## src/rtl/decoded_bit_packer.sv

```systemverilog
// Packs the top code_length bits of each decoded word MSB-first into AXI-Stream bytes.
// Defining PACKER_STATS_EN adds the frame_count / byte_count output counters.
module decoded_bit_packer #(
  parameter int IN_WIDTH  = 16,
  parameter int OUT_WIDTH = 8,
  parameter int LEN_WIDTH = 8
) (
  input  logic                 clk,
  input  logic                 s_axis_aresetn,
  input  logic [LEN_WIDTH-1:0] code_length,
  input  logic [IN_WIDTH-1:0]  s_axis_tdata,
  input  logic                 s_axis_tvalid,
  output logic                 s_axis_tready,
  input  logic                 s_axis_tlast,
  output logic [OUT_WIDTH-1:0] m_axis_tdata,
  output logic                 m_axis_tvalid,
  input  logic                 m_axis_tready,
  output logic                 m_axis_tlast,
`ifdef PACKER_STATS_EN
  output logic [15:0]          frame_count,
  output logic [31:0]          byte_count,
`endif
  output logic [3:0]           m_axis_tuser
);

  localparam int ACC_W = IN_WIDTH + OUT_WIDTH - 1;
  localparam int CNT_W = $clog2(ACC_W + 1);
  localparam int LW    = $clog2(IN_WIDTH + 1);

  logic [ACC_W-1:0] acc;
  logic [CNT_W-1:0] cnt;
  logic [LW-1:0]    len_q;
  logic             frame_start;
  logic             flush_pending;
  logic             had_bits;

  logic             slot_free;
  logic             out_hs;
  logic             in_hs;
  logic [LW-1:0]    len_cur;
  logic [IN_WIDTH-1:0] keep_mask;
  logic [ACC_W-1:0] word_al;
  logic [ACC_W-1:0] acc_mid;
  logic [CNT_W-1:0] cnt_mid;
  logic             last_seen;
  logic             bits_seen;
  logic             load_full;
  logic             load_flush;

  assign slot_free     = !m_axis_tvalid || m_axis_tready;
  assign out_hs        = m_axis_tvalid && m_axis_tready;
  assign s_axis_tready = (cnt < CNT_W'(OUT_WIDTH)) && !flush_pending &&
                         !(m_axis_tvalid && !m_axis_tready);
  assign in_hs         = s_axis_tvalid && s_axis_tready;

  always_comb begin
    len_cur = len_q;
    if (frame_start) begin
      if (code_length > LEN_WIDTH'(IN_WIDTH)) len_cur = LW'(IN_WIDTH);
      else                                    len_cur = code_length[LW-1:0];
    end
    keep_mask = ~({IN_WIDTH{1'b1}} >> len_cur);
    // New bits land directly below the cnt bits already held; lower bits stay zero.
    word_al   = {s_axis_tdata & keep_mask, {(OUT_WIDTH-1){1'b0}}};
    acc_mid   = acc;
    cnt_mid   = cnt;
    if (in_hs) begin
      acc_mid = acc | (word_al >> cnt);
      cnt_mid = cnt + CNT_W'(len_cur);
    end
    last_seen  = flush_pending || (in_hs && s_axis_tlast);
    bits_seen  = had_bits || (in_hs && (len_cur != '0));
    load_full  = slot_free && (cnt_mid >= CNT_W'(OUT_WIDTH));
    // A tail byte is only emitted once no byte carrying tlast is still outstanding.
    load_flush = !load_full && slot_free && flush_pending &&
                 !(out_hs && m_axis_tlast) && (cnt < CNT_W'(OUT_WIDTH)) &&
                 ((cnt != '0) || !had_bits);
  end

  always_ff @(posedge clk or negedge s_axis_aresetn) begin
    if (!s_axis_aresetn) begin
      acc           <= '0;
      cnt           <= '0;
      len_q         <= '0;
      frame_start   <= 1'b1;
      flush_pending <= 1'b0;
      had_bits      <= 1'b0;
      m_axis_tdata  <= '0;
      m_axis_tvalid <= 1'b0;
      m_axis_tlast  <= 1'b0;
      m_axis_tuser  <= '0;
    end else begin
      if (in_hs) begin
        frame_start <= s_axis_tlast;
        if (frame_start) len_q <= len_cur;
      end

      if (in_hs && s_axis_tlast)        flush_pending <= 1'b1;
      else if (out_hs && m_axis_tlast)  flush_pending <= 1'b0;

      had_bits <= (out_hs && m_axis_tlast) ? 1'b0 : bits_seen;

      if (load_full) begin
        m_axis_tdata  <= acc_mid[ACC_W-1 -: OUT_WIDTH];
        m_axis_tuser  <= 4'(OUT_WIDTH);
        m_axis_tlast  <= last_seen && (cnt_mid == CNT_W'(OUT_WIDTH));
        m_axis_tvalid <= 1'b1;
        acc           <= acc_mid << OUT_WIDTH;
        cnt           <= cnt_mid - CNT_W'(OUT_WIDTH);
      end else if (load_flush) begin
        m_axis_tdata  <= acc[ACC_W-1 -: OUT_WIDTH];
        m_axis_tuser  <= 4'(cnt);
        m_axis_tlast  <= 1'b1;
        m_axis_tvalid <= 1'b1;
        acc           <= '0;
        cnt           <= '0;
      end else begin
        acc <= acc_mid;
        cnt <= cnt_mid;
        if (out_hs) m_axis_tvalid <= 1'b0;
      end
    end
  end

`ifdef PACKER_STATS_EN
  always_ff @(posedge clk or negedge s_axis_aresetn) begin
    if (!s_axis_aresetn) begin
      frame_count <= '0;
      byte_count  <= '0;
    end else if (out_hs) begin
      byte_count <= byte_count + 32'd1;
      if (m_axis_tlast) frame_count <= frame_count + 16'd1;
    end
  end
`endif

endmodule

```

## config.mk

```make
export PLATFORM = asap7
export DESIGN_NAME = decoded_bit_packer
export DESIGN_NICKNAME = d
export VERILOG_FILES = /design/src/rtl/decoded_bit_packer.sv
export SDC_FILE = /design/constraint.sdc
export NUM_CORES = 1
export LEC_CHECK = 0
export BUFFER_PORTS_ARGS = -buffer_cell BUFx4_ASAP7_75t_R
export CAP_MARGIN = 0
export CORE_MARGIN = 1
export CORE_UTILIZATION = 35
export CORNER = BC
export DETAILED_ROUTE_END_ITERATION = 10
export GPL_TIMING_DRIVEN = 1
export SLEW_MARGIN = 15
export SYNTH_ARGS = -nofsm -noshare
export SYNTH_HDL_FRONTEND = slang
export SYNTH_SLANG_ARGS = --single-unit
```

## constraint.sdc

```tcl
# times in ps, capacitances in fF
create_clock -name clk -period 1025 [get_ports clk]
set_input_delay 205 -clock clk [delete_from_list [all_inputs] [get_ports clk]]
set_output_delay 205 -clock clk [all_outputs]
set_load 5 [all_outputs]
```

==> results of run 1 <==
[path summary, 6_finish.rpt]
| check | to | slack [ps] | startpoint | cells past startpoint |
|---|---|---|---|---|
| max in group asynchronous | frame_start | 807 | s_axis_aresetn | 1 |
| worst max register to register | acc[15] | 588 | cnt[1] | 9 |
| worst max-delay path | s_axis_tready | 478 | m_axis_tready | 4 |
| worst min-delay path | m_axis_tuser[0] | 39 | m_axis_tuser[0] | 1 |
| min in group asynchronous | m_axis_tvalid | 174 | s_axis_aresetn | 1 |
| worst min register to register | m_axis_tuser[0] | 39 | m_axis_tuser[0] | 1 |
[logic make-up after synthesis]
| kind of cell | count (synthesis) | share of synthesized area |
|---|---|---|
| other | 1 | 0.000746 |
| adders and majority gates | 3 | 0.00921 |
| AOI/OAI and AO/OA | 160 | 0.334 |
| xor gates and xnor gates | 4 | 0.0109 |
| DFF | 50 | 0.323 |
| and+or+nand+nor | 144 | 0.230 |
| buffers and inverters | 82 | 0.0918 |
[final cells by class]
| cell class | instances | area, µm² |
|---|---|---|
| Multi-Input combinational cell | 311 | 34.2 |
| Clock inverter | 2 | 0.190 |
| Tie cell | 50 | 2.19 |
| Tap cell | 94 | 2.74 |
| Sequential cell | 50 | 19.0 |
| Inverter | 51 | 2.27 |
| Fill cell | 841 | 98.1 |
| Timing Repair Buffer | 43 | 4.39 |
| Clock buffer | 6 | 0.685 |
[worst register-to-register path: stages (launching register included)]
cell and delay, ps:
DFFASRHQNx1 97, INVx1 92, FAx1 38, INVx1 17, FAx1 20, XOR2x2 31, OAI21x1 12, AO221x1 48
AND2x2 39, OA31x2 29
[where the power goes]
part	internal, mW	total, mW	switching (mW)
Combinational	0.208	0.445	0.237
Clock	0.0176	0.0435	0.0259
Sequential	0.112	0.151	0.0398
[flip-flops by register name, summed over array words and instances, names as in the netlist]
register       cells
acc               23
m_axis_tdata       8
cnt                5
len_q              5
m_axis_tuser       4
flush_pending      1
frame_start        1
had_bits           1
m_axis_tlast       1
m_axis_tvalid      1
[per-layer routing]
layer | up-vias | wire length [µm]
M7 | - | 0
M6 | 0 | 0
M5 | 0 | 23
M4 | 26 | 146
M3 | 303 | 667
M2 | 2588 | 570
M1 | 1701 | -
[per-stage QoR]
| step | hold WS (ps) | util | total power [mW] | std cells | area, µm² |
|---|---|---|---|---|---|
| floorplan | 37.3 | - | 0.551 | 493 | 60.7 |
| global placement | 39.2 | 0.395 | 0.593 | 599 | 64.8 |
| detailed placement | 38.7 | 0.395 | 0.596 | 599 | 64.8 |
| CTS | 39.0 | 0.401 | 0.639 | 607 | 65.6 |
| global route | 40.1 | 0.401 | 0.664 | 607 | 65.6 |
| finish | 39.0 | 0.401 | 0.640 | 607 | 65.6 |
[cell usage in the layout (no fill, tap or decap), drive strengths merged]
cell type and instances:
INV 53, DFFASRHQN 50, TIEHI 50, BUF 49
AND2 41, OA21 27, AND3 25, AO21 25
NAND2 24, OA211 21, AO32 20, AO221 15
OAI21 14, OR2 12, OR3 10, OR4 10
OAI22 9, NOR2 8, AOI21 7, AND4 6
OA31 5, NAND3 4, OA22 4, AO22 3
AOI211 3, XOR2 2, XNOR2 2, AO222 2
OA222 2, NOR3 2, FA 2, OR5 2
MAJ 1, AO211 1, AOI221 1, AOI22 1
==> results.cfg, run 1 <==
[setup_path]
worstPathRequired_ps = 820
crit_buf_inv = 2
crit_slowest_cell = AND4x1
cp_max_fo = 15
crit_path_end_kind = output port
start_kind = input pin
cp_common_cell = BUFx4
cp_cell_sequence = BUFx4 -> OR2x2 -> AND4x1 -> BUFx4
path_delay_family = simple AND/OR/NAND/NOR gates
path_class = in2out
cp.arrival_ps = 342
slowest_delay_ps = 50

[outcome]
status = finished, final reports clean

[synth]
ys_async_sr_fraction = 1.00
netlist_instances = 444
synth_common_cells = 50 x DFFASRHQNx1, 50 x INVx1, 41 x AND2x2, 27 x OA21x2
yosysSeqAreaShare = 0.323
ys_top_cells_by_area = DFFASRHQNx1 32%, AND2x2 6.1%, OA21x2 4.7%
synth_cell_types = 45
yosys_warnings = 1
synth_top_cell_by_area = DFFASRHQNx1
yosysTopAreaCellShare = 0.323
syn-cell-area_um2 = 58.6
syn_area_per_cell_um2 = 0.132
synth_seq_cells = 50
ys.flop_type = DFFASRHQNx1

[run]
drv_cap = 0

[global_route]
grt_max_degree = 51
overflow = 0
grt_use_m2 = 0.189
grt_pass1_wl_um = 2200
grtUsagem4 = 0.0256
grt_pass1_vias = 4096
grt_use_total = 0.0769
gr-max-usage-layer = M2
use_m3 = 0.146

[clocking]
clk_pin_slew_ps = 20
cts_max_path_buffers = 2
cts_setup_buffers = 0
postCtsHoldBufs = 0
ctsHtreeMaxLevel = 2
cts_buffers = 5
cts_tree = done
worstSkewPairLatency_ps = 46
postCtsResizedCells = 0
root_buffer = BUFx4
cts_sinks = 50

[route]
routed_wl_um = 1410
wl_per_cell_um = 2.32
drtIter0Drc = 119
via_per_inst = 7.61
postRouteAntennaNets = 0
drc_errors = 0
first_pass_iters = 4
vias = 4618

[place]
gp_congestion = 0.571
dp_hpwl_um = 1070
numPortBuffers = 43
post-place-ws_ps = 460

[die]
num_io_pins = 44
core_um2 = 164
die_width_um = 14.9
die_h_um = 14.9
die-area_um2 = 223
initial_core_util = 0.358
std_cell_rows = 47

[sta]
slew_viol_final = 0
rsz0062_at_grt = no
setup_violations = 0
tns_ps = 0
fin_crit_sh = 0.534
max_slew_margin = 0.531
worst_slew_pin_slew_ps = 150
fmax_ghz = 1.83
fin_crit_ps = 547
final-hold-violation-count = 0
fin_ws_ps = 478
skew_ps = 4.34

[final_layout]
areaGrowthSynthToFinish_pct = 12.0
diodes = 0
nets = 543
drive_above_1_share = 0.353

[power_and_ir_drop]
p_leak_nw = 33.6
p_per_area_nw_per_um2 = 9750
ir_drop_mv = 1.93

[hold_path]
worst_hold_path_type = reg2reg
Power figures use the tool's default switching activity.
==> run 2: changes to the inputs <==
--- a/config.mk
+++ b/config.mk
@@ -5,6 +5,7 @@
 export SDC_FILE = /design/constraint.sdc
 export NUM_CORES = 1
 export LEC_CHECK = 0
+export ABC_AREA = 1
 export BUFFER_PORTS_ARGS = -buffer_cell BUFx4_ASAP7_75t_R
 export CAP_MARGIN = 0
 export CORE_MARGIN = 1
==> constraint.sdc (replaced) <==
# times in ps, capacitances in fF
create_clock -name clk -period 470 [get_ports clk]
set_input_delay 94 -clock clk [delete_from_list [all_inputs] [get_ports clk]]
set_output_delay 94 -clock clk [all_outputs]
set_load 5 [all_outputs]
==> results.cfg, run 2 <==
[outcome]
status = finished, final reports clean

[setup_path]
r2r_cells = 14
rr_endpoint = acc[11]
worstPathRequired_ps = 501
start_kind = input pin
ff2ff_setup_slack_ps = 101
path_class = in2reg
cp.arrival_ps = 406
cp_max_fo = 20
crit_path_end_kind = register
reg2reg_from = frame_start

[sta]
fin_ws_ps = 95.2
max_slew_margin = 0.663
worst_slew_pin_slew_ps = 108
fin_crit_sh = 0.797
holdWs_ps = 38.5
skew_ps = 3.80
slew_viol_final = 0
tns_ps = 0
fin_crit_ps = 375
setup_violations = 0
fmax_ghz = 2.67
final-hold-violation-count = 0
rsz0062_at_grt = no

[clocking]
cts_sinks = 50
cts_setup_buffers = 0
postCtsResizedCells = 0
ctsHtreeMaxLevel = 2
postCtsHoldBufs = 0
cts_tree = done
worstSkewPairLatency_ps = 46
cts_buffers = 5
clk_pin_slew_ps = 24
root_buffer = BUFx4
cts_max_path_buffers = 2

[final_layout]
stdcell_area_um2 = 69.1
final_util = 0.406
largest_reg_flops = 23
diodes = 0
largest_registers = acc: 23 flops, m_axis_tdata: 8 flops
top_register = acc
final_common_cell = OAI21x1
nets = 589
areaGrowthSynthToFinish_pct = 13.4
final_cell_mix = 80 x OAI21x1, 70 x AOI21x1, 65 x INVx1, 50 x DFFASRHQNx1, 50 x TIEHIx1
drive_above_1_share = 0.199

[die]
die_width_um = 15.2
num_io_pins = 44
core_um2 = 170
std_cell_rows = 48
die_h_um = 15.2
initial_core_util = 0.358
die-area_um2 = 231

[route]
wl_m2_um = 518
m3WireLength_um = 628
vias = 4248
via_per_inst = 6.49
drc_errors = 0
postRouteAntennaNets = 0
wl_per_cell_um = 1.92
routed_wl_um = 1260
drtIter0Drc = 88
dr_wl_m4_um = 89
first_pass_iters = 3

[global_route]
grt_use_total = 0.0678
grt_max_degree = 51
grt_pass1_vias = 4057
grt_pass1_wl_um = 2010
overflow = 0

[synth]
ys_top_cells_by_area = DFFASRHQNx1 31%, OAI21x1 15%, AOI21x1 13%
syn-cell-area_um2 = 60.9
ys.flop_type = DFFASRHQNx1
yosysSeqAreaShare = 0.311
yosysTopAreaCellShare = 0.311
synth_top_cell_by_area = DFFASRHQNx1
netlist_instances = 473
synth_cell_types = 37
ys_async_sr_fraction = 1.00
yosysMostFrequentCell = OAI21x1
syn_area_per_cell_um2 = 0.129
synth_seq_cells = 50
synth_common_cells = 80 x OAI21x1, 70 x AOI21x1, 65 x INVx1, 50 x DFFASRHQNx1, 42 x NOR2x1
yosys_warnings = 1

[place]
gp_congestion = 0.573
numPortBuffers = 43
dpl_cell_area_um2 = 68.0
post-place-ws_ps = 53.3
dp_hpwl_um = 995

[hold_path]
min-delay-start = m_axis_tdata[6]
min_to = m_axis_tdata[6]
hold_depth = 1
worst_hold_path_type = reg2reg

[power_and_ir_drop]
p_leak_nw = 33.1
p_per_area_nw_per_um2 = 21200
ir_drop_mv = 4.69

[run]
drv_cap = 0
-- run 2: cell count changes in the layout (fill, tap and decap cells not counted), moves of 10 or more --
cell / before / now
OA211x2: 21 / 0
OA21x2: 27 / 6
BUFx3: 0 / 10
AND3x1: 25 / 8
AOI21x1: 7 / 70
AO221x1: 15 / 0
AND2x2: 41 / 15
INVx1: 50 / 65
NOR2x1: 8 / 42
OAI21x1: 14 / 80
NAND2x1: 24 / 37
OR3x1: 10 / 0
AO32x1: 20 / 0
-- run 2: how the worst max path moves through the flow --
stage / start / to / slack [ps] / cells after the start
global route: code_length[5] / acc[11] / 83 / 16
finish: code_length[5] / acc[11] / 95 / 16
floorplan: code_length[5] / m_axis_tdata[4] / 88 / 16
detailed placement: code_length[5] / acc[11] / 53 / 16
CTS: code_length[5] / acc[11] / 98 / 16
global placement: code_length[5] / acc[10] / 55 / 16
-- run 2: layout make-up --
cell class,instances,area [µm²]
Clock inverter,2,0.394
Fill cell,853,101
Sequential cell,50,19.0
Tie cell,50,2.19
Inverter,73,3.50
Multi-Input combinational cell,325,35.3
Timing Repair Buffer,53,5.26
Tap cell,96,2.80
Clock buffer,6,0.685
-- run 2: through the flow --
stage | power (mW) | cells
2_1_floorplan | 1.30 | 522
3_3_place_gp | 1.37 | 647
3_5_place_dp | 1.38 | 647
4_1_cts | 1.47 | 655
5_1_grt | 1.53 | 655
6_report | 1.47 | 655
-- run 2: kinds of logic (layout without fill, tap and decap cells) --
| kind of cell | Yosys count | count (layout) | synth area share |
|---|---|---|---|
| AND/OR/NAND/NOR | 131 | 131 | 0.212 |
| XOR/XNOR | 1 | 1 | 0.00263 |
| AO/OA/AOI/OAI | 189 | 189 | 0.354 |
| buffers and inverters | 97 | 134 | 0.109 |
| adder cells (fa/ha/maj) | 4 | 4 | 0.0110 |
| flip-flops | 50 | 50 | 0.311 |
| other | 1 | 50 | 0.000718 |
-- run 2: worst max-delay path, cell delays in order --
cell and delay (ps):
BUFx4 16, NOR2x2 11, NAND2x2 12, NOR2x2 12, AOI21x1 26, NOR2x1 17
FAx1 27, INVx1 14, FAx1 24, NOR2x1 17, OAI21x1 12, INVx1 15
AOI21x1 17, BUFx3 37, INVx2 28, OAI21x1 16
-- run 2: per-layer routing --
metal,track usage,share of wire,up-vias
M7,0,0,-
M3,0.139,0.50,172
M1,-,-,1664
M6,0,0,0
M2,0.158,0.41,2389
M5,0.0130,0.017,0
M4,0.0177,0.071,23
-- run 2: power by group --
group / leakage, nW / total [mW] / internal [mW] / switching (mW)
Sequential: 5.45 / 0.272 / 0.235 / 0.0368
Clock: 0.676 / 0.0954 / 0.0385 / 0.0568
Combinational: 27.0 / 1.10 / 0.355 / 0.744
==> run 3: changes to the inputs <==
==> constraint.sdc (replaced) <==
# times in ps, capacitances in fF
create_clock -name clk -period 345 [get_ports clk]
set_input_delay 69 -clock clk [delete_from_list [all_inputs] [get_ports clk]]
set_output_delay 69 -clock clk [all_outputs]
set_load 5 [all_outputs]
==> results.cfg, run 3 (synthesis gave the netlist of run 2 again) <==
[die]
die_width_um = 15.2
core_um2 = 170
num_io_pins = 44
std_cell_rows = 48
die_h_um = 15.2
initial_core_util = 0.358
die-area_um2 = 231

[setup_path]
path_class = reg2reg
crit_slowest_cell = DFFASRHQNx1
start_kind = register
cp-startpoint = frame_start
cp.arrival_ps = 353
crit_path_end_kind = register
critical_path_depth = 15
worstPathRequired_ps = 377
ff2ff_setup_slack_ps = 24
crit_end = acc[16]
crit_buf_inv = 4
r2r_cells = 15
path_delay_family = buffers and inverters
cp_cell_sequence = INVx2 -> NOR2x1 -> AOI21x1 -> NOR2x1 -> FAx1 -> MAJx2 -> MAJx2 -> INVx1 -> NAND2x1 -> AOI21x1 -> AOI21x1 -> BUFx6f -> BUFx3 -> NAND2x1 -> NAND2x1
reg2reg_from = frame_start
slowest_delay_ps = 57
cp_max_fo = 11
rr_endpoint = acc[16]

[sta]
setup_violations = 0
skew_ps = 2.61
max_slew_margin = 0.661
final-hold-violation-count = 0
tns_ps = 0
slew_viol_final = 0
rsz0062_at_grt = no
fin_ws_ps = 23.8
fmax_ghz = 3.11
fin_crit_ps = 321
worst_slew_pin_slew_ps = 108
fin_crit_sh = 0.931

[hold_path]
worst_hold_path_type = in2async

[place]
post-place-ws_ps = 4.23
dp_hpwl_um = 1020
dpl_cell_area_um2 = 70.2
numPortBuffers = 43
gp_congestion = 0.574

[final_layout]
nets = 611
drive_above_1_share = 0.231
stdcell_area_um2 = 71.3
final_cell_mix = 80 x OAI21x1, 70 x AOI21x1, 64 x INVx1, 50 x DFFASRHQNx1, 50 x TIEHIx1
areaGrowthSynthToFinish_pct = 16.9
largest_registers = acc: 23 flops, m_axis_tdata: 8 flops
diodes = 0
final_common_cell = OAI21x1
top_register = acc
final_util = 0.419
largest_reg_flops = 23

[global_route]
grt_max_degree = 51
grt_pass1_wl_um = 2040
grt_pass1_vias = 4121
grt_use_total = 0.0693
overflow = 0

[clocking]
clk_pin_slew_ps = 21
cts_tree = done
cts_max_path_buffers = 2
postCtsResizedCells = 0
cts_buffers = 5
postCtsHoldBufs = 0
cts_setup_buffers = 0
cts_sinks = 50
worstSkewPairLatency_ps = 44
root_buffer = BUFx4
ctsHtreeMaxLevel = 2

[route]
drtIter0Drc = 80
wl_per_cell_um = 1.85
postRouteAntennaNets = 0
via_per_inst = 6.35
vias = 4296
first_pass_iters = 4
drc_errors = 0
routed_wl_um = 1250

[power_and_ir_drop]
ir_drop_mv = 8.17
p_leak_nw = 35.4
seq_power_share = 0.178
power.net_switching_mw = 1.15
intPower_mw = 0.952
power_frac_comb = 0.755
p_total_mw = 2.10
pwr-share-clk = 0.067
p_per_area_nw_per_um2 = 29500
sw_frac_of_total = 0.547

[outcome]
status = finished, final reports clean

[run]
drv_cap = 0
==> run 3: changes by cell type in the layout (fill, tap and decap cells not counted) <==
cell / change
BUFx12: +1
BUFx3: +17
BUFx6f: +5
CKINVDCx5p33: -1
INVx1: -1
INVx2: +1
INVx3: -1
INVx4: +1
==> run 3: metal layers <==
layer	global-route usage	up-vias	routed length, µm
M1	-	1708	-
M2	0.165	2391	532
M3	0.139	167	612
M4	0.0156	30	72
M5	0.0173	0	33
M6	0	0	0
M7	0	-	0
==> run 3: worst reg2reg max path: stages, from the launching register on <==
cell         delay [ps]
DFFASRHQNx1          57
INVx2                27
NOR2x1               15
AOI21x1              15
NOR2x1               14
FAx1                 26
MAJx2                26
MAJx2                19
INVx1                 8
NAND2x1               9
AOI21x1              12
AOI21x1              19
BUFx6f               22
BUFx3                24
NAND2x1               8
NAND2x1              10
==> run 3: worst min path at each step <==
stage	start	endpoint	slack [ps]	cells after the start
after global placement	m_axis_tdata[6]	m_axis_tdata[6]	38	1
final	s_axis_aresetn	m_axis_tdata[6]	35	1
after floorplan	m_axis_tdata[6]	m_axis_tdata[6]	37	1
after CTS	s_axis_aresetn	m_axis_tdata[6]	38	1
after detailed placement	m_axis_tdata[7]	m_axis_tdata[7]	38	1
after global routing	s_axis_aresetn	m_axis_tdata[6]	35	1
==> run 3: cell type report <==
cell class | instances | area (µm²)
multi-input cells | 325 | 35.3
flip-flops and latches | 50 | 19.0
clock inverters | 1 | 0.0875
inverters | 73 | 3.51
tie cells | 50 | 2.19
clock buffers | 7 | 0.919
repair buffers | 75 | 7.48
fillers | 900 | 98.8
well taps | 96 | 2.80
==> run 3: through the flow <==
stage	std cells	hold slack, ps
2_1_floorplan	522	36.9
3_3_place_gp	669	38.2
3_5_place_dp	669	38.1
4_1_cts	677	37.7
5_1_grt	677	35.4
6_report	677	35.5
==> run 3: power groups by stage <==
stage                     Sequential (mW)  Combinational, mW  Clock (mW)
after floorplan                     0.373               1.40           0
after detailed placement            0.382               1.59           0
after global routing                0.380               1.67       0.150
final                               0.375               1.59       0.141
after global placement              0.381               1.59           0
after CTS                           0.376               1.60       0.143
